Note: the PDK is modified. The flow below ran on ASAP7 with modified .lib files, in which the cells' delays, pin capacitances and power were randomly rescaled. The results are therefore not those of the original ASAP7. The other PDK files (.lef, .gds, wire RC) are unchanged.

$ cat config.mk
export PLATFORM = asap7
export DESIGN_NAME = neuro_serial_bridge
export DESIGN_NICKNAME = d
export VERILOG_FILES = /design/src/rtl/neuro_serial_bridge.sv
export SDC_FILE = /design/constraint.sdc
export NUM_CORES = 1
export LEC_CHECK = 0
export BC_NLDM_LIB_FILES = /design/modified/asap7sc7p5t_AO_RVT_FF_nldm_211120.lib /design/modified/asap7sc7p5t_INVBUF_RVT_FF_nldm_220122.lib /design/modified/asap7sc7p5t_OA_RVT_FF_nldm_211120.lib /design/modified/asap7sc7p5t_SIMPLE_RVT_FF_nldm_211120.lib /design/modified/asap7sc7p5t_SEQ_RVT_FF_nldm_220123.lib
export BUFFER_PORTS_ARGS = -buffer_cell BUFx4_ASAP7_75t_R
export CELL_PAD_IN_SITES_DETAIL_PLACEMENT = 1
export CELL_PAD_IN_SITES_GLOBAL_PLACEMENT = 1
export CORE_UTILIZATION = 55
export CORNER = BC
export DETAILED_ROUTE_END_ITERATION = 7
export GPL_TIMING_DRIVEN = 0
export PLACE_DENSITY = 0.84
export RECOVER_POWER = 25
export SYNTH_ARGS = -nofsm -noshare
export SYNTH_HDL_FRONTEND = slang
export SYNTH_SLANG_ARGS = --single-unit
export TNS_END_PERCENT = 20
$ cat constraint.sdc
# times in ps, capacitances in fF
create_clock -name clk -period 470 [get_ports clk]
set_input_delay 47 -clock clk [delete_from_list [all_inputs] [get_ports clk]]
set_output_delay 47 -clock clk [all_outputs]
set_load 0.5 [all_outputs]
$ cat src/rtl/neuro_serial_bridge.sv
// ============================================================================
// Module      : neuro_serial_bridge
// Description : Parallel/serial bridge for neuro_inference. It buffers and
//               bursts the weight image, serializes input samples, and
//               deserializes results.
// Revision    : 1.0 - initial release
// ============================================================================
`default_nettype none

module neuro_serial_bridge #(
    parameter int N_W     = 250,
    parameter int W_CHUNK = 10,
    parameter int N_IN    = 14,
    parameter int N_OUT   = 13
) (
    input  logic               clk,
    input  logic               rst,
    input  logic               w_valid,
    output logic               w_ready,
    input  logic [W_CHUNK-1:0] w_data,
    input  logic               s_valid,
    output logic               s_ready,
    input  logic [N_IN-1:0]    s_data,
    output logic               d_in_serial,
    input  logic               out_serial,
    output logic               r_valid,
    input  logic               r_ready,
    output logic [N_OUT-1:0]   r_data,
    output logic               weights_loaded
);

    localparam int N_CHUNKS = N_W / W_CHUNK;
    localparam int CHUNK_W  = (N_CHUNKS > 1) ? $clog2(N_CHUNKS) : 1;
    localparam int BIT_W    = $clog2(N_W + N_IN + N_OUT);

    localparam logic [CHUNK_W-1:0] c_last_chunk = CHUNK_W'(N_CHUNKS - 1);
    localparam logic [BIT_W-1:0]   c_last_wbit  = BIT_W'(N_W - 1);
    localparam logic [BIT_W-1:0]   c_last_ibit  = BIT_W'(N_IN - 1);
    localparam logic [BIT_W-1:0]   c_last_obit  = BIT_W'(N_OUT - 1);

    typedef enum logic [2:0] {
        ST_LOAD_W  = 3'd0,
        ST_SEND_W  = 3'd1,
        ST_WAIT_IN = 3'd2,
        ST_SEND_IN = 3'd3,
        ST_GAP     = 3'd4,
        ST_RECV    = 3'd5,
        ST_RESULT  = 3'd6
    } state_t;

    state_t             state_q, state_d;
    logic [CHUNK_W-1:0] chunk_cnt_q, chunk_cnt_d;
    logic [BIT_W-1:0]   bit_cnt_q, bit_cnt_d;
    logic [N_W-1:0]     wbuf_q, wbuf_d;
    logic [N_W-1:0]     wbuf_in;
    logic [N_IN-1:0]    sample_q, sample_d;
    logic [N_OUT-1:0]   r_data_q, r_data_d;
    logic               d_in_serial_q, d_in_serial_d;
    logic               w_ready_q, w_ready_d;
    logic               s_ready_q, s_ready_d;
    logic               r_valid_q, r_valid_d;
    logic               weights_loaded_q, weights_loaded_d;

    always_comb begin
        state_d          = state_q;
        chunk_cnt_d      = chunk_cnt_q;
        bit_cnt_d        = bit_cnt_q;
        wbuf_d           = wbuf_q;
        sample_d         = sample_q;
        r_data_d         = r_data_q;
        d_in_serial_d    = d_in_serial_q;
        w_ready_d        = w_ready_q;
        s_ready_d        = s_ready_q;
        r_valid_d        = r_valid_q;
        weights_loaded_d = weights_loaded_q;
        wbuf_in          = {wbuf_q[N_W-W_CHUNK-1:0], w_data};

        case (state_q)
            ST_LOAD_W: begin
                if (w_valid && w_ready_q) begin
                    wbuf_d = wbuf_in;
                    if (chunk_cnt_q == c_last_chunk) begin
                        // First weight bit goes out in the cycle right after the last accept.
                        chunk_cnt_d   = '0;
                        bit_cnt_d     = '0;
                        w_ready_d     = 1'b0;
                        d_in_serial_d = wbuf_in[N_W-1];
                        state_d       = ST_SEND_W;
                    end else begin
                        chunk_cnt_d = chunk_cnt_q + CHUNK_W'(1);
                    end
                end
            end
            ST_SEND_W: begin
                wbuf_d = wbuf_q << 1;
                if (bit_cnt_q == c_last_wbit) begin
                    bit_cnt_d        = '0;
                    d_in_serial_d    = 1'b0;
                    weights_loaded_d = 1'b1;
                    s_ready_d        = 1'b1;
                    state_d          = ST_WAIT_IN;
                end else begin
                    bit_cnt_d     = bit_cnt_q + BIT_W'(1);
                    d_in_serial_d = wbuf_q[N_W-2];
                end
            end
            ST_WAIT_IN: begin
                if (s_valid && s_ready_q) begin
                    sample_d      = s_data;
                    s_ready_d     = 1'b0;
                    d_in_serial_d = s_data[N_IN-1];
                    bit_cnt_d     = '0;
                    state_d       = ST_SEND_IN;
                end
            end
            ST_SEND_IN: begin
                sample_d = sample_q << 1;
                if (bit_cnt_q == c_last_ibit) begin
                    bit_cnt_d     = '0;
                    d_in_serial_d = 1'b0;
                    state_d       = ST_GAP;
                end else begin
                    bit_cnt_d     = bit_cnt_q + BIT_W'(1);
                    d_in_serial_d = sample_q[N_IN-2];
                end
            end
            ST_GAP: begin
                bit_cnt_d = '0;
                state_d   = ST_RECV;
            end
            ST_RECV: begin
                r_data_d = {r_data_q[N_OUT-2:0], out_serial};
                if (bit_cnt_q == c_last_obit) begin
                    bit_cnt_d = '0;
                    r_valid_d = 1'b1;
                    state_d   = ST_RESULT;
                end else begin
                    bit_cnt_d = bit_cnt_q + BIT_W'(1);
                end
            end
            ST_RESULT: begin
                if (r_valid_q && r_ready) begin
                    r_valid_d = 1'b0;
                    s_ready_d = 1'b1;
                    state_d   = ST_WAIT_IN;
                end
            end
            default: begin
                state_d = ST_LOAD_W;
            end
        endcase
    end

    always_ff @(posedge clk) begin
        if (rst) begin
            state_q          <= ST_LOAD_W;
            chunk_cnt_q      <= '0;
            bit_cnt_q        <= '0;
            wbuf_q           <= '0;
            sample_q         <= '0;
            r_data_q         <= '0;
            d_in_serial_q    <= 1'b0;
            w_ready_q        <= 1'b1;
            s_ready_q        <= 1'b0;
            r_valid_q        <= 1'b0;
            weights_loaded_q <= 1'b0;
        end else begin
            state_q          <= state_d;
            chunk_cnt_q      <= chunk_cnt_d;
            bit_cnt_q        <= bit_cnt_d;
            wbuf_q           <= wbuf_d;
            sample_q         <= sample_d;
            r_data_q         <= r_data_d;
            d_in_serial_q    <= d_in_serial_d;
            w_ready_q        <= w_ready_d;
            s_ready_q        <= s_ready_d;
            r_valid_q        <= r_valid_d;
            weights_loaded_q <= weights_loaded_d;
        end
    end

    assign w_ready        = w_ready_q;
    assign s_ready        = s_ready_q;
    assign d_in_serial    = d_in_serial_q;
    assign r_valid        = r_valid_q;
    assign r_data         = r_data_q;
    assign weights_loaded = weights_loaded_q;

endmodule

`default_nettype wire

$ cat asap7_excerpts/config.mk
# From asap7/config.mk (excerpt)
# A value set with ?= is a default, which the design's own settings replace.
export DONT_USE_CELLS          = *x1p*_ASAP7* *xp*_ASAP7*
export DONT_USE_CELLS          += SDF* ICG*
export PLACE_DENSITY ?= 0.60
export MIN_ROUTING_LAYER       ?= M2
export MIN_CLK_ROUTING_LAYER   ?= M4
export MAX_ROUTING_LAYER       ?= M7
$ cat asap7_excerpts/tech.lef
# From asap7/lef/asap7_tech_1x_201209.lef (excerpt)
LAYER M1
  TYPE ROUTING ;
  DIRECTION VERTICAL ;
  PITCH 0.036 ;
  WIDTH 0.018 ;
END M1
LAYER M2
  TYPE ROUTING ;
  DIRECTION HORIZONTAL ;
  WIDTH 0.018 ;
  PITCH 0.045 0.036 ;
END M2
LAYER M3
  TYPE ROUTING ;
  DIRECTION VERTICAL ;
  PITCH 0.036 ;
  WIDTH 0.018 ;
END M3
LAYER M4
  TYPE ROUTING ;
  DIRECTION HORIZONTAL ;
  PITCH 0.048 ;
  WIDTH 0.024 ;
END M4
LAYER M5
  TYPE ROUTING ;
  DIRECTION VERTICAL ;
  PITCH 0.048 ;
  WIDTH 0.024 ;
END M5
LAYER M6
  TYPE ROUTING ;
  DIRECTION HORIZONTAL ;
  PITCH 0.064 ;
  WIDTH 0.032 ;
END M6
LAYER M7
  TYPE ROUTING ;
  DIRECTION VERTICAL ;
  PITCH 0.064 ;
  WIDTH 0.032 ;
  TYPE ROUTING ;
  DIRECTION VERTICAL ;
END M7
# From asap7/lef/asap7sc7p5t_28_R_1x_220121a.lef (excerpt)
SITE asap7sc7p5t
  CLASS CORE ;
  SIZE 0.054 BY 0.270 ;
END asap7sc7p5t
$ cat asap7_excerpts/setRC.tcl
# From asap7/setRC.tcl (excerpt)
# kohm/um and fF/um, for estimates until the routed wires are extracted.
set_layer_rc -layer M2 -resistance 4.62311E-02 -capacitance 1.84542E-01
set_layer_rc -layer M3 -resistance 3.63251E-02 -capacitance 1.53955E-01
set_layer_rc -layer M4 -resistance 2.03083E-02 -capacitance 1.89434E-01
set_layer_rc -layer M5 -resistance 1.93005E-02 -capacitance 1.71593E-01
set_layer_rc -layer M6 -resistance 1.18619E-02 -capacitance 1.76146E-01
set_layer_rc -layer M7 -resistance 1.25311E-02 -capacitance 1.47030E-01
set_wire_rc -signal -resistance 3.23151E-02 -capacitance 1.73323E-01
set_wire_rc -clock -resistance 5.13971E-02 -capacitance 1.44549E-01
$ cat asap7_excerpts/modified/cells.lib
/* modified .lib: these are not the original PDK's values */
/* An excerpt, not the whole library; the values are the modified ones that the flow read. It holds,
   for a selection of cell families, the type with the most instances after synthesis of run 1. Some
   cells of the worst setup path after synthesis of run 1 are included. Some of that path's arcs
   have their delay table, with only the index points near the path's slews and loads. Further
   tables are examples, with their first few index points only. Units and nominal conditions, the
   same in each file, are given once. Other cells, attributes and tables are omitted. */
/* /design/modified/asap7sc7p5t_AO_RVT_FF_nldm_211120.lib (modified) */
library (asap7sc7p5t_AO_RVT_FF_nldm_211120) {
  delay_model : table_lookup;
  capacitive_load_unit (1,ff);
  leakage_power_unit : "1pW";
  time_unit : "1ps";
  voltage_unit : "1V";
  nom_voltage : 0.77;
  lu_table_template (delay_template_7x7_x1) {
    variable_1 : input_net_transition;
    variable_2 : total_output_net_capacitance;
  }
  cell (AO221x1_ASAP7_75t_R) {
    area : 0.1458;
    leakage_power () {
      value : 75.3051;
    }
    pin (Y) {
      direction : output;
      function : "(A1 * A2) + (B1 * B2) + (C)";
      max_capacitance : 46.08;
      timing () {
        related_pin : "A1";
        timing_sense : positive_unate;
        timing_type : combinational;
        cell_rise (delay_template_7x7_x1) {
          index_1 ("5, 10, 20");
          index_2 ("0.72, 1.44, 2.88");
          values ( \
            "14.9215, 16.8364, 20.1272", \
            "15.9248, 17.8423, 21.1427", \
            "18.2001, 20.1101, 23.3994" \
          );
        }
      }
    }
    pin (A1) {
      direction : input;
      capacitance : 0.587326;
    }
    pin (A2) {
      direction : input;
      capacitance : 0.549037;
    }
    pin (B1) {
      direction : input;
      capacitance : 0.638887;
    }
    pin (B2) {
      direction : input;
      capacitance : 0.602096;
    }
    pin (C) {
      direction : input;
      capacitance : 0.598541;
    }
  }
}
/* /design/modified/asap7sc7p5t_INVBUF_RVT_FF_nldm_220122.lib (modified) */
library (asap7sc7p5t_INVBUF_RVT_FF_nldm_211120) {
  lu_table_template (delay_template_7x7_x1) {
    variable_1 : input_net_transition;
    variable_2 : total_output_net_capacitance;
  }
  cell (BUFx2_ASAP7_75t_R) {
    area : 0.0729;
    leakage_power () {
      value : 93.9369;
    }
    pin (Y) {
      direction : output;
      function : "A";
      max_capacitance : 92.16;
      timing () {
        related_pin : "A";
        timing_sense : positive_unate;
        timing_type : combinational;
        cell_rise (delay_template_7x7_x1) {
          index_1 ("5, 10");
          index_2 ("1.44, 2.88, 5.76");
          values ( \
            "10.3947, 12.2681, 15.59", \
            "11.6438, 13.5123, 16.8363" \
          );
        }
      }
    }
    pin (A) {
      direction : input;
      capacitance : 0.767466;
    }
  }
  cell (INVx1_ASAP7_75t_R) {
    area : 0.04374;
    leakage_power () {
      value : 27.3976;
    }
    pin (Y) {
      direction : output;
      function : "!A";
      max_capacitance : 46.08;
      timing () {
        related_pin : "A";
        timing_sense : negative_unate;
        timing_type : combinational;
        cell_rise (delay_template_7x7_x1) {
          index_1 ("5, 10");
          index_2 ("0.72, 1.44");
          values ( \
            "7.00136, 9.66353", \
            "8.99378, 11.9305" \
          );
        }
      }
    }
    pin (A) {
      direction : input;
      capacitance : 0.799948;
    }
  }
}
/* /design/modified/asap7sc7p5t_OA_RVT_FF_nldm_211120.lib (modified) */
library (asap7sc7p5t_OA_RVT_FF_nldm_211120) {
  lu_table_template (delay_template_7x7_x1) {
    variable_1 : input_net_transition;
    variable_2 : total_output_net_capacitance;
  }
  power_lut_template (power_template_7x7_x1) {
    variable_1 : input_transition_time;
    variable_2 : total_output_net_capacitance;
  }
  cell (OA21x2_ASAP7_75t_R) {
    area : 0.10206;
    leakage_power () {
      value : 155.095;
    }
    pin (Y) {
      direction : output;
      function : "(A1 * B) + (A2 * B)";
      max_capacitance : 92.16;
      timing () {
        related_pin : "A2";
        timing_sense : positive_unate;
        timing_type : combinational;
        cell_fall (delay_template_7x7_x1) {
          index_1 ("5, 10, 20");
          index_2 ("1.44, 2.88, 5.76, 11.52");
          values ( \
            "20.269, 23.251, 28.1993, 36.8884", \
            "21.9455, 24.8663, 29.8102, 38.5033", \
            "25.5454, 28.4803, 33.4129, 42.0756" \
          );
        }
      }
      internal_power () {
        related_pin : "B";
        when : "(!A1 * A2)";
        rise_power (power_template_7x7_x1) {
          index_1 ("5, 10");
          index_2 ("1.44, 2.88");
          values ( \
            "0.316173, 0.330805", \
            "0.307582, 0.321242" \
          );
        }
      }
    }
    pin (A1) {
      direction : input;
      capacitance : 0.655458;
    }
    pin (A2) {
      direction : input;
      capacitance : 0.687399;
    }
    pin (B) {
      direction : input;
      capacitance : 0.6745;
    }
  }
}
/* /design/modified/asap7sc7p5t_SIMPLE_RVT_FF_nldm_211120.lib (modified) */
library (asap7sc7p5t_SIMPLE_RVT_FF_nldm_250407) {
  lu_table_template (delay_template_7x7) {
    variable_1 : input_net_transition;
    variable_2 : total_output_net_capacitance;
  }
  power_lut_template (power_template_7x7) {
    variable_1 : input_transition_time;
    variable_2 : total_output_net_capacitance;
  }
  cell (AND2x2_ASAP7_75t_R) {
    area : 0.08748;
    cell_leakage_power : 74.9394;
    leakage_power () {
      value : 74.9394;
    }
    pin (Y) {
      direction : output;
      function : "(A * B)";
      max_capacitance : 92.16;
      timing () {
        related_pin : "A";
        timing_sense : positive_unate;
        timing_type : combinational;
        cell_rise (delay_template_7x7) {
          index_1 ("5, 10, 20");
          index_2 ("1.44, 2.88, 5.76");
          values ( \
            "11.5812, 13.5643, 16.9851", \
            "12.3543, 14.3354, 17.7517", \
            "13.7338, 15.7255, 19.1519" \
          );
        }
      }
    }
    pin (A) {
      direction : input;
      capacitance : 0.672977;
    }
    pin (B) {
      direction : input;
      capacitance : 0.686643;
    }
  }
  cell (NAND2x1_ASAP7_75t_R) {
    area : 0.08748;
    cell_leakage_power : 59.1485;
    leakage_power () {
      value : 59.1485;
    }
    pin (Y) {
      direction : output;
      function : "(!A) + (!B)";
      max_capacitance : 46.08;
      timing () {
        related_pin : "A";
        timing_sense : negative_unate;
        timing_type : combinational;
        cell_rise (delay_template_7x7) {
          index_1 ("5, 10");
          index_2 ("0.72, 1.44");
          values ( \
            "5.66111, 7.12276", \
            "6.85761, 8.32799" \
          );
        }
      }
    }
    pin (A) {
      direction : input;
      capacitance : 1.02503;
    }
    pin (B) {
      direction : input;
      capacitance : 1.02652;
    }
  }
  cell (NOR2x1_ASAP7_75t_R) {
    area : 0.08748;
    cell_leakage_power : 42.2031;
    leakage_power () {
      value : 42.2031;
    }
    pin (Y) {
      direction : output;
      function : "(!A * !B)";
      max_capacitance : 46.08;
      timing () {
        related_pin : "A";
        timing_sense : negative_unate;
        timing_type : combinational;
        cell_rise (delay_template_7x7) {
          index_1 ("5, 10, 20");
          index_2 ("0.72, 1.44, 2.88");
          values ( \
            "6.6585, 8.51233, 12.1382", \
            "7.85451, 9.76751, 13.4115", \
            "9.39535, 11.6762, 15.7253" \
          );
        }
      }
      internal_power () {
        related_pin : "B";
        rise_power (power_template_7x7) {
          index_1 ("5, 10, 20");
          index_2 ("0.72, 1.44");
          values ( \
            "0.984893, 1.00765", \
            "0.959587, 0.978463", \
            "0.955115, 0.964693" \
          );
        }
      }
    }
    pin (A) {
      direction : input;
      capacitance : 1.19838;
    }
    pin (B) {
      direction : input;
      capacitance : 1.21461;
    }
  }
  cell (OR3x1_ASAP7_75t_R) {
    area : 0.08748;
    cell_leakage_power : 96.8329;
    leakage_power () {
      value : 96.8329;
    }
    pin (Y) {
      direction : output;
      function : "(A) + (B) + (C)";
      max_capacitance : 46.08;
      timing () {
        related_pin : "A";
        timing_sense : positive_unate;
        timing_type : combinational;
        cell_fall (delay_template_7x7) {
          index_1 ("10, 20, 40");
          index_2 ("1.44, 2.88");
          values ( \
            "21.3497, 25.5241", \
            "24.1391, 28.3137", \
            "28.5891, 32.8712" \
          );
        }
      }
    }
    pin (A) {
      direction : input;
      capacitance : 0.732138;
    }
    pin (B) {
      direction : input;
      capacitance : 0.686769;
    }
    pin (C) {
      direction : input;
      capacitance : 0.72382;
    }
  }
  cell (OR5x1_ASAP7_75t_R) {
    area : 0.11664;
    pin (Y) {
      direction : output;
      function : "(A) + (B) + (C) + (D) + (E)";
      max_capacitance : 46.08;
      timing () {
        related_pin : "E";
        timing_sense : positive_unate;
        timing_type : combinational;
        cell_fall (delay_template_7x7) {
          index_1 ("5, 10, 20, 40");
          index_2 ("0.72, 1.44");
          values ( \
            "30.8781, 33.9897", \
            "31.697, 34.8009", \
            "33.1223, 36.2286", \
            "35.4525, 38.5733" \
          );
        }
      }
    }
    pin (A) {
      direction : input;
      capacitance : 0.635421;
    }
    pin (B) {
      direction : input;
      capacitance : 0.585175;
    }
    pin (C) {
      direction : input;
      capacitance : 0.582931;
    }
    pin (D) {
      direction : input;
      capacitance : 0.583386;
    }
    pin (E) {
      direction : input;
      capacitance : 0.629047;
    }
  }
  cell (XOR2x2_ASAP7_75t_R) {
    area : 0.16038;
    cell_leakage_power : 156.143;
    leakage_power () {
      value : 156.143;
    }
    pin (Y) {
      direction : output;
      function : "(A * !B) + (!A * B)";
      max_capacitance : 92.16;
      timing () {
        related_pin : "A";
        timing_sense : non_unate;
        timing_type : combinational;
        cell_rise (delay_template_7x7) {
          index_1 ("5, 10, 20");
          index_2 ("1.44, 2.88");
          values ( \
            "30.2775, 33.666", \
            "32.2007, 35.5947", \
            "35.5456, 38.9424" \
          );
        }
      }
    }
    pin (A) {
      direction : input;
      capacitance : 1.27466;
    }
    pin (B) {
      direction : input;
      capacitance : 1.38463;
    }
  }
}
/* /design/modified/asap7sc7p5t_SEQ_RVT_FF_nldm_220123.lib (modified) */
library (asap7sc7p5t_SEQ_RVT_FF_nldm_220123) {
  lu_table_template (delay_template_7x7) {
    variable_1 : input_net_transition;
    variable_2 : total_output_net_capacitance;
  }
  power_lut_template (passive_power_template_7x1) {
    variable_1 : input_transition_time;
  }
  cell (DFFHQNx1_ASAP7_75t_R) {
    area : 0.2916;
    leakage_power () {
      value : 194.4;
    }
    pin (QN) {
      direction : output;
      function : "IQN";
      max_capacitance : 46.08;
      timing () {
        related_pin : "CLK";
        timing_sense : non_unate;
        timing_type : rising_edge;
        cell_fall (delay_template_7x7) {
          index_1 ("5, 10");
          index_2 ("1.44, 2.88, 5.76, 11.52");
          values ( \
            "27.9154, 32.4211, 39.3319, 50.8584", \
            "29.1073, 33.6141, 40.5241, 52.0392" \
          );
        }
      }
    }
    pin (CLK) {
      direction : input;
      capacitance : 0.568991;
      internal_power () {
        when : "(!D * !QN)";
        fall_power (passive_power_template_7x1) {
          index_1 ("5, 10");
          values ( \
            "1.00731, 0.999183" \
          );
        }
      }
    }
    pin (D) {
      direction : input;
      capacitance : 0.677272;
    }
    ff (IQN,IQNN) {
      clocked_on : "CLK";
      next_state : "!D";
    }
  }
}
(results with the modified .lib)
* Cells and area after synthesis of run 1, for the excerpt's cell types *
instances and area
  cell              count  area (µm²)
  DFFHQNx1          297    86.605
  NOR2x1            182    15.921
  OA21x2            181    18.473
  BUFx2             128    9.331
  AO221x1           72     10.498
  INVx1             40     1.750
  NAND2x1           29     2.537
  AND2x2            28     2.449
  OR3x1             16     1.400
  XOR2x2            4      0.642
  OR5x1             4      0.467
  other types (20)  346    45.417
  total             1327   195.489

* Worst setup path after synthesis of run 1, arc by arc *
Ideal clock, no wire load.

launch
  path type = register to register
  clock arrival at the launching flip-flop = 0.0 ps

arc by arc
  cell      pins     edge in and out  slew at the input (ps)  load capacitance (fF)  arc delay (ps)
  DFFHQNx1  CLK->QN  rise->fall       0.0                     5.46                   37.4
  OR4x1     A->Y     fall->fall       28.7                    2.61                   33.7
  OR5x1     E->Y     fall->fall       19.3                    1.41                   36.0
  OA21x2    A2->Y    fall->fall       15.0                    4.41                   29.3
  OR3x1     A->Y     fall->fall       18.5                    2.57                   27.0
  OA21x2    A2->Y    fall->fall       17.2                    5.05                   31.2
  OA211x2   C->Y     fall->fall       20.3                    0.67                   36.6

end of the path
  arrival = 231.2 ps
  data required time = 461.3 ps
  slack = 230.1 ps

(results with the modified .lib)
==> results of run 1 <==
[power groups by stage]
stage | Sequential, mW | Combinational (mW) | Clock [mW]
after floorplan | 1.40 | 0.136 | 0
after global placement | 1.41 | 0.159 | 0
after detailed placement | 1.41 | 0.161 | 0
after CTS | 1.37 | 0.161 | 0.898
after global routing | 1.37 | 0.167 | 0.924
final | 1.37 | 0.161 | 0.888
[worst max-delay path, delay by kind of cell, from the launching register on]
kind,cells,cell delay [ps]
flip-flops,1,36
AO/OA/AOI/OAI,1,25
AND/OR/NAND/NOR,3,69
buffers and inverters,4,109
[path summary, 6_finish.rpt]
| check | from | to | slack [ps] | depth (start not counted) |
|---|---|---|---|---|
| min reg2reg | wbuf_q[246] | wbuf_q[246] | 28 | 1 |
| max reg2reg | state_q[1] | wbuf_q[104] | 210 | 8 |
| min | s_data[0] | sample_q[0] | 10 | 3 |
| max | state_q[1] | wbuf_q[104] | 210 | 8 |
[area by class of cell]
class / instances / area [µm²] / share of cell area [%]
inverter: 41 / 1.81 / 0.852
buffer: 128 / 9.33 / 4.40
tap: 138 / 4.02 / 1.90
clock inverter: 1 / 0.0729 / 0.0343
sequential: 297 / 86.6 / 40.8
clock buffer: 51 / 7.86 / 3.70
timing repair buffer: 47 / 4.80 / 2.26
multi-input combinational: 861 / 97.7 / 46.1
[state kept, by name (all words and copies together), names as in the netlist]
register and count:
chunk_cnt_q 5, state_q 3, sample_q 13, w_ready 1
d_in_serial 1, s_ready 1, bit_cnt_q 9, weights_loaded 1
wbuf_q 249, r_data 13, r_valid 1
[Yosys cell counts, types with 3 or more instances]
cell	number	area share (%)
AO221x1	72	5.4
OAI21x1	10	0.60
OA211x2	32	1.9
AOI21x1	66	3.9
AO21x1	13	0.58
OR2x2	3	0.13
OA22x2	167	12
INVx1	40	0.89
OR5x1	4	0.24
AO32x1	10	0.60
OR3x1	16	0.72
XOR2x2	4	0.33
AND2x2	28	1.3
AOI211x1	12	1.1
AND4x1	4	0.21
NOR3x1	3	0.25
AND3x1	13	0.58
OR4x1	4	0.21
OA21x2	181	9.4
BUFx2	128	4.8
NAND2x1	29	1.3
DFFHQNx1	297	44
NOR2x1	182	8.1
[per-stage QoR]
stage                     instance area, µm²  std cells  utilization, %  hold WS [ps]  worst slack (ps)
after global placement                   204       1512            58.4          27.4               216
final                                    212       1564            60.6          9.54               210
after floorplan                          195       1327               -          26.8               230
after CTS                                212       1564            60.6          7.56               215
after global routing                     212       1564            60.6          5.96               206
after detailed placement                 204       1512            58.4          27.7               213
[routing by layer]
metal	part of all wire [%]	track usage (%)	vias up
M1	-	-	4997
M2	42	24.4	7228
M3	51	22.0	412
M4	5.1	1.78	69
M5	2.1	1.63	0
M6	0	0	0
M7	0	0	-
[cells by family after synthesis]
logic type / after synthesis
flops: 297
compound gates: 567
simple gates: 288
buf+inv: 169
xor+xnor: 6
==> results.sh, run 1 <==
export IMPL_outcome="complete, no violations"
export IMPL_p_per_area_nw_per_um2=11400
export IMPL_fin_tns_setup_ps=0
export IMPL_synth_comb_area_leader="compound AO/OA/AOI/OAI gates"
export IMPL_grt_setup_unrepaired="false"
export IMPL_root_buffer="BUFx4"
export IMPL_maxSlewHeadroom_pct=72.2
export IMPL_cp_arrival_ps=318
export IMPL_wl_per_cell_um=2.39
export IMPL_synthSimpleGateAreaFrac_pct=13.2
export IMPL_grt_ovfl_total=0
export IMPL_htree_levels=1
export IMPL_portBuffers=47
export IMPL_finClkSkew_ps=7.08
export IMPL_synth_compound_area_share_pct=36.3
export IMPL_crit_top_cell="BUFx2"
export IMPL_fillers=2299
export IMPL_postCtsSetupRepairBufs=0
export IMPL_wl_m2_um=1550
export IMPL_slowest_stage="INVx1"
export IMPL_hpwl_um=2670
export IMPL_path_max_fanout=10
export IMPL_grt_pass1_vias=12400
export IMPL_vias=12700
export IMPL_layout_commonest_cell="DFFHQNx1"
export IMPL_diodes=0
export IMPL_grt_use_total_pct=10.3
export IMPL_route_m3_wl_um=1910
export IMPL_ys_flop_type="DFFHQNx1"
export IMPL_clkSlewWorstSetupHoldPaths_ps=13
export IMPL_synth_xor_area_share_pct=0.492
export IMPL_worstMarginPinSlew_ps=88.8
export IMPL_finalCritPeriodShare_pct=55.2
export IMPL_dieArea_um2=435
export IMPL_netlist_cell_type_count=31
export IMPL_clkPwrFrac_pct=36.8
export IMPL_cp_slowest_stage_delay_ps=43
export IMPL_setup_viol=0
export IMPL_cts_repair_resize_count=0
export IMPL_drc=0
export IMPL_worstPathCellList="INVx1 > OR5x1 > BUFx2 > NAND2x1 > BUFx2 > BUFx2 > OA21x2 > NOR2x1"
export IMPL_yosys_warnings=1
export IMPL_yosys_area_share_adder_pct=0
export IMPL_gp_congestion=0.552
export IMPL_yosysSeqAreaShare_pct=44.3
export IMPL_end_kind="flip-flop"
export IMPL_ios=48
export IMPL_p_int_mw=1.95
export IMPL_drt_total_wl_um=3730
export IMPL_power_leakage_nw=162
export IMPL_start_util_pct=55.8
export IMPL_grt_max_degree=15
export IMPL_antenna_left=0
export IMPL_firstDrtPassIters=4
export IMPL_drt_iter0_drc=291
export IMPL_synthCells=1327
export IMPL_die_h_um=20.9
export IMPL_cts_sinks=297
export IMPL_final_max_slew_violation_count=0
export IMPL_insertion_delay_ps=66
export IMPL_synth_nets=1357
export IMPL_ys_ff_latch=297
export IMPL_min_period_ps=260
export IMPL_most_common_layout_cells="DFFHQNx1, NOR2x1, OA21x2"
export IMPL_critPathKind="flip-flop to flip-flop"
export IMPL_synth_async_reset_ratio_pct=0
export IMPL_layout_nets=1434
export IMPL_rows=69
export IMPL_seqPwrFrac_pct=56.6
export IMPL_viasPerCell=8.12
export IMPL_drv_cap=0
export IMPL_cp_required_ps=528
export IMPL_swShare_pct=19.1
export IMPL_cts_tree="done"
export IMPL_netlist_area_um2=195
export IMPL_clk_path_buf_depth=3
export IMPL_final_hold_viol_count=0
export IMPL_die_w_um=20.9
export IMPL_critPathLaunchType="flip-flop"
export IMPL_wl_m4_um=190
export IMPL_syn_avg_cell_area_um2=0.147
export IMPL_drive_gt1_share_pct=45.3
export IMPL_cts_made_buffers=28
export IMPL_min_path_type="primary input to flip-flop"
export IMPL_grt_pass1_wl_um=6060
export IMPL_cts_hold_buf=0
export IMPL_syn2layout_area_growth_pct=8.57
export IMPL_max_freq_ghz=3.85
export IMPL_core_area_um2=350
export IMPL_totalPowerFinal_mw=2.42
export IMPL_switchingPower_mw=0.461
export IMPL_vdd_ir_drop_max_v=0.00321
export IMPL_pwr_share_comb_pct=6.7
No activity file was read; power rests on OpenSTA's default activity.
==> run 2, diff against run 1 <==
--- a/config.mk
+++ b/config.mk
@@ -9,11 +9,11 @@
 export BUFFER_PORTS_ARGS = -buffer_cell BUFx4_ASAP7_75t_R
 export CELL_PAD_IN_SITES_DETAIL_PLACEMENT = 1
 export CELL_PAD_IN_SITES_GLOBAL_PLACEMENT = 1
-export CORE_UTILIZATION = 55
+export CORE_UTILIZATION = 51
 export CORNER = BC
 export DETAILED_ROUTE_END_ITERATION = 7
 export GPL_TIMING_DRIVEN = 0
-export PLACE_DENSITY = 0.84
+export PLACE_DENSITY = 0.78
 export RECOVER_POWER = 25
 export SYNTH_ARGS = -nofsm -noshare
 export SYNTH_HDL_FRONTEND = slang
==> constraint.sdc (replaced) <==
# times in ps, capacitances in fF
create_clock -name clk -period 270 [get_ports clk]
set_input_delay 27 -clock clk [delete_from_list [all_inputs] [get_ports clk]]
set_output_delay 27 -clock clk [all_outputs]
set_load 0.5 [all_outputs]
(results with the modified .lib)
==> run 2 against run 1 <==
  * Via count grew 0.42%
  * Clock skew down 0.58 ps
  * Sequential cell count unchanged
  * Highest routed layer unchanged
  * Sequential share of layout area shrank 0.30 points
  * Die area increased by 7.1%
  * Combinational power increased by 81%
  * Critical endpoint is now bit_cnt_q[6]
==> results.sh, run 2 (synthesized netlist as in run 1, its figures left out) <==
export IMPL_start_util_pct=51.4
export IMPL_drt_total_wl_um=3770
export IMPL_most_common_layout_cells="DFFHQNx1, NOR2x1, OA21x2"
export IMPL_maxSlewHeadroom_pct=73.6
export IMPL_grt_use_total_pct=9.74
export IMPL_worstMarginPinSlew_ps=84.4
export IMPL_final_max_slew_violation_count=0
export IMPL_vias=12800
export IMPL_die_h_um=21.6
export IMPL_final_hold_viol_count=0
export IMPL_syn2layout_area_growth_pct=9.37
export IMPL_wl_m2_um=1650
export IMPL_layout_nets=1466
export IMPL_largest_register_ffs=249
export IMPL_diodes=0
export IMPL_grt_pass1_vias=12200
export IMPL_root_buffer="BUFx4"
export IMPL_route_m3_wl_um=1880
export IMPL_power_leakage_nw=162
export IMPL_grt_max_degree=14
export IMPL_antenna_left=0
export IMPL_critPathKind="flip-flop to flip-flop"
export IMPL_die_w_um=21.6
export IMPL_firstDrtPassIters=4
export IMPL_wl_m4_um=156
export IMPL_stdcell_count=1599
export IMPL_clkSlewWorstSetupHoldPaths_ps=12
export IMPL_min_path_type="primary input to flip-flop"
export IMPL_outcome="complete, no violations"
export IMPL_grt_pass1_wl_um=6090
export IMPL_place_inst=1518
export IMPL_drv_cap=0
export IMPL_pre_cts_ws_ps=12.0
export IMPL_path_max_fanout=8
export IMPL_layout_commonest_cell="DFFHQNx1"
export IMPL_rows=72
export IMPL_cp_arrival_ps=316
export IMPL_grt_ovfl_total=0
export IMPL_fin_worst_hold_slack_ps=5.86
export IMPL_finalCritPeriodShare_pct=94.4
export IMPL_ios=48
export IMPL_dieArea_um2=466
export IMPL_portBuffers=47
export IMPL_critPathLaunchType="flip-flop"
export IMPL_wl_per_cell_um=2.36
export IMPL_cts_tree="done"
export IMPL_top_register="wbuf_q"
export IMPL_end_kind="flip-flop"
export IMPL_min_period_ps=255
export IMPL_post_route_util_pct=56.3
export IMPL_core_area_um2=380
export IMPL_finClkSkew_ps=6.51
export IMPL_max_freq_ghz=3.92
export IMPL_postCtsSetupRepairBufs=0
export IMPL_gp_congestion=0.551
export IMPL_p_per_area_nw_per_um2=19100
export IMPL_clk_path_buf_depth=3
export IMPL_vdd_ir_drop_max_v=0.00608
export IMPL_cts_made_buffers=28
export IMPL_setup_viol=0
export IMPL_grt_setup_unrepaired="false"
export IMPL_cp_required_ps=331
export IMPL_fin_tns_setup_ps=0
export IMPL_hpwl_um=2630
export IMPL_setup_ws_ps=15.2
export IMPL_insertion_delay_ps=66
export IMPL_drt_iter0_drc=328
export IMPL_htree_levels=1
export IMPL_drive_gt1_share_pct=46.4
export IMPL_cts_sinks=297
export IMPL_drc=0
export IMPL_viasPerCell=7.98
==> run 2: cell count changes in the layout (fill, tap and decap cells not counted), sizes merged <==
cell  before  now
BUF      226  256
INV       42   41
==> run 2: power breakdown <==
group	switching (mW)	internal (mW)	leakage (nW)
Combinational	0.143	0.149	93.4
Clock	0.620	0.801	6.26
Sequential	0.0340	2.35	62.8
Total	0.797	3.29	162
==> run 2: worst max-delay path: stages, from the launching register on <==
cell      delay, ps
DFFHQNx1         41
OR4x1            36
OR5x1            37
OA21x2           32
OR3x1            30
OA21x2           35
OA211x2          39
==> run 2: cell type report <==
| class | instances | area [µm²] |
|---|---|---|
| Buffer | 128 | 9.33 |
| Clock buffer | 49 | 7.00 |
| Fill cell | 2415 | 166 |
| Inverter | 41 | 1.81 |
| Multi-Input combinational cell | 861 | 97.7 |
| Sequential cell | 297 | 86.6 |
| Tap cell | 144 | 4.20 |
| Timing Repair Buffer | 79 | 7.13 |
==> run 2: per-stage QoR <==
stage,power [mW],area [µm²]
after floorplan,2.68,195
after global placement,2.73,204
after detailed placement,2.73,204
after CTS,4.11,214
after global routing,4.17,214
final,4.09,214
==> run 2: path summary, 6_finish.rpt <==
check | startpoint | end | slack [ps] | cells past startpoint
worst max-delay path | bit_cnt_q[4] | bit_cnt_q[6] | 15 | 6
worst min-delay path | w_data[8] | wbuf_q[8] | 6 | 5
worst max register to register | bit_cnt_q[4] | bit_cnt_q[6] | 15 | 6
worst min register to register | wbuf_q[246] | wbuf_q[246] | 28 | 1
==> run 2: timing repair <==
item                                    CTS  global route
endpoints found under the setup margin    0             0
resized for setup                         0             0
endpoints found under the hold margin    26             2
hold buffers                             30             2
==> run 2: layer usage <==
layer,track usage [%],vias up,share of wire [%]
M5,1.61,0,2.3
M4,1.55,70,4.1
M3,20.1,354,50
M1,-,5058,-
M2,24.0,7277,44
M7,0,-,0
M6,0,0,0
==> run 3, diff against run 2 <==
--- a/config.mk
+++ b/config.mk
@@ -9,11 +9,12 @@
 export BUFFER_PORTS_ARGS = -buffer_cell BUFx4_ASAP7_75t_R
 export CELL_PAD_IN_SITES_DETAIL_PLACEMENT = 1
 export CELL_PAD_IN_SITES_GLOBAL_PLACEMENT = 1
-export CORE_UTILIZATION = 51
+export CORE_UTILIZATION = 46
 export CORNER = BC
 export DETAILED_ROUTE_END_ITERATION = 7
 export GPL_TIMING_DRIVEN = 0
-export PLACE_DENSITY = 0.78
+export HOLD_SLACK_MARGIN = 10.0
+export PLACE_DENSITY = 0.75
 export RECOVER_POWER = 25
 export SYNTH_ARGS = -nofsm -noshare
 export SYNTH_HDL_FRONTEND = slang
==> constraint.sdc (replaced) <==
# times in ps, capacitances in fF
create_clock -name clk -period 216 [get_ports clk]
set_input_delay 21.6 -clock clk [delete_from_list [all_inputs] [get_ports clk]]
set_output_delay 21.6 -clock clk [all_outputs]
set_load 0.5 [all_outputs]
(results with the modified .lib)
==> run 3 against run 2 <==
  * Register-to-register slack got worse by 12 ps
  * Count of clock-buffer cells in the layout shrank 8
  * Wire length is 5.9% higher
  * Die area increased by 9.8%
  * Core utilization is 4.6 points lower
  * Fmax grew 19%
  * Sequential cell count stayed put
  * Sequential power is 25% higher
  * Clock skew decreased by 0.53 ps
  * Via count increased by 1.1%
  * First-iteration DRC count shrank 28%
  * Largest cell class unchanged
==> results.sh, run 3 (synthesized netlist as in run 1, its figures left out) <==
export IMPL_cp_arrival_ps=274
export IMPL_ios=48
export IMPL_viasPerCell=7.77
export IMPL_crit_top_cell="OA21x2"
export IMPL_cts_sinks=297
export IMPL_worstMarginPinSlew_ps=48.6
export IMPL_drt_total_wl_um=3990
export IMPL_cp_required_ps=277
export IMPL_clk_path_buf_depth=3
export IMPL_antenna_left=0
export IMPL_clkSlewWorstSetupHoldPaths_ps=11
export IMPL_drc=0
export IMPL_htree_levels=1
export IMPL_cts_made_buffers=29
export IMPL_fillers=2648
export IMPL_drive_gt1_share_pct=48.7
export IMPL_setup_viol=0
export IMPL_syn2layout_area_growth_pct=11.6
export IMPL_most_common_layout_cells="DFFHQNx1, BUFx2, NOR2x1"
export IMPL_worstPathCellList="OR4x1 > OR5x1 > OA21x2 > OR3x1 > OA21x2 > OA211x2"
export IMPL_grt_ovfl_total=0
export IMPL_end_kind="flip-flop"
export IMPL_cp_slowest_stage_delay_ps=34
export IMPL_grt_use_total_pct=9.25
export IMPL_min_period_ps=213
export IMPL_grt_pass1_vias=12600
export IMPL_finClkSkew_ps=5.98
export IMPL_vias=12900
export IMPL_slowest_stage="OA211x2"
export IMPL_start_util_pct=46.3
export IMPL_path_max_fanout=5
export IMPL_core_area_um2=422
export IMPL_largest_register_ffs=249
export IMPL_cts_tree="done"
export IMPL_final_hold_viol_count=0
export IMPL_maxSlewHeadroom_pct=84.8
export IMPL_grt_pass1_wl_um=6350
export IMPL_die_w_um=22.6
export IMPL_grt_setup_unrepaired="true"
export IMPL_power_leakage_nw=167
export IMPL_top_register="wbuf_q"
export IMPL_p_per_area_nw_per_um2=23000
export IMPL_gp_congestion=0.552
export IMPL_drv_cap=0
export IMPL_critPathKind="flip-flop to flip-flop"
export IMPL_portBuffers=47
export IMPL_drt_iter0_drc=235
export IMPL_min_path_type="primary input to flip-flop"
export IMPL_insertion_delay_ps=65
export IMPL_dieArea_um2=511
export IMPL_layout_nets=1527
export IMPL_critPathLaunchType="flip-flop"
export IMPL_wl_per_cell_um=2.40
export IMPL_hpwl_um=2690
export IMPL_firstDrtPassIters=4
export IMPL_vdd_ir_drop_max_v=0.00815
export IMPL_rows=76
export IMPL_grt_max_degree=15
export IMPL_max_freq_ghz=4.69
export IMPL_finalCritPeriodShare_pct=98.8
export IMPL_stdcell_count=1660
export IMPL_root_buffer="BUFx4"
export IMPL_totalPowerFinal_mw=5.01
export IMPL_outcome="complete, no violations"
export IMPL_diodes=0
export IMPL_layout_commonest_cell="DFFHQNx1"
export IMPL_die_h_um=22.6
export IMPL_final_max_slew_violation_count=0
export IMPL_place_inst=1526
==> run 3: cell types whose count changed in the layout (fill, tap and decap cells not counted), moves of 2 or more <==
cell	change
DFFHQNx1	-3
INVx3	+3
DFFHQNx2	+3
BUFx3	+24
INVx1	-2
BUFx8	-3
BUFx2	+30
==> run 3: cell type report <==
type | count | area, µm² | area share, %
Inverter | 41 | 1.91 | 0.875
Sequential cell | 297 | 86.6 | 39.7
Buffer | 128 | 9.56 | 4.38
Multi-Input combinational cell | 861 | 97.8 | 44.8
Timing Repair Buffer | 139 | 11.7 | 5.38
Clock inverter | 1 | 0.0729 | 0.0334
Tap cell | 152 | 4.43 | 2.03
Clock buffer | 41 | 6.04 | 2.77
==> run 3: final timing paths <==
path / start / endpoint / slack [ps] / depth (start not counted)
setup / recovery: bit_cnt_q[6] / bit_cnt_q[5] / 3 / 6
hold / removal: rst / s_ready / 13 / 5
setup reg to reg: bit_cnt_q[6] / bit_cnt_q[5] / 3 / 6
hold reg to reg: wbuf_q[243] / wbuf_q[243] / 28 / 1
==> run 3: metal layers <==
layer	wire, µm	GRT usage, %	part of all wire, %
M2	1710	22.1	43
M3	2020	19.6	51
M4	178	1.62	4.5
M5	79	1.45	2.0
M6	0	0	0
M7	0	0	0
==> run 3: report_power, final <==
part	total [mW]	switching [mW]	internal (mW)
sequential	2.98	0.0424	2.93
clock	1.64	0.763	0.878
combinational	0.393	0.187	0.206
==> run 3: timing repair <==
item	4_1_cts	5_1_grt
setup buffers	12	4
endpoints found under the setup margin	131	84
gates resized for setup	6	9
hold buffers	76	0
pin swaps	5	1
endpoints found under the hold margin	51	0
==> run 3: worst max-delay path, delay by kind of cell (launching register included) <==
family | cells | cell delay [ps]
and+or+nand+nor | 3 | 86
AOI/OAI and AO/OA | 3 | 88
DFF | 1 | 33
==> run 3: stage by stage <==
stage          util, %  instance area, µm²  TNS, ps  setup WS [ps]  hold slack (ps)
2_1_floorplan        -                 196    -46.3          -15.4             26.8
3_3_place_gp      48.5                 205    -1001          -30.0             27.5
3_5_place_dp      48.5                 205    -1114          -30.9             27.8
4_1_cts           51.6                 218   -0.516         -0.516             11.0
5_1_grt           51.7                 218   -0.561         -0.297             10.8
6_report          51.7                 218        0           2.69             12.7
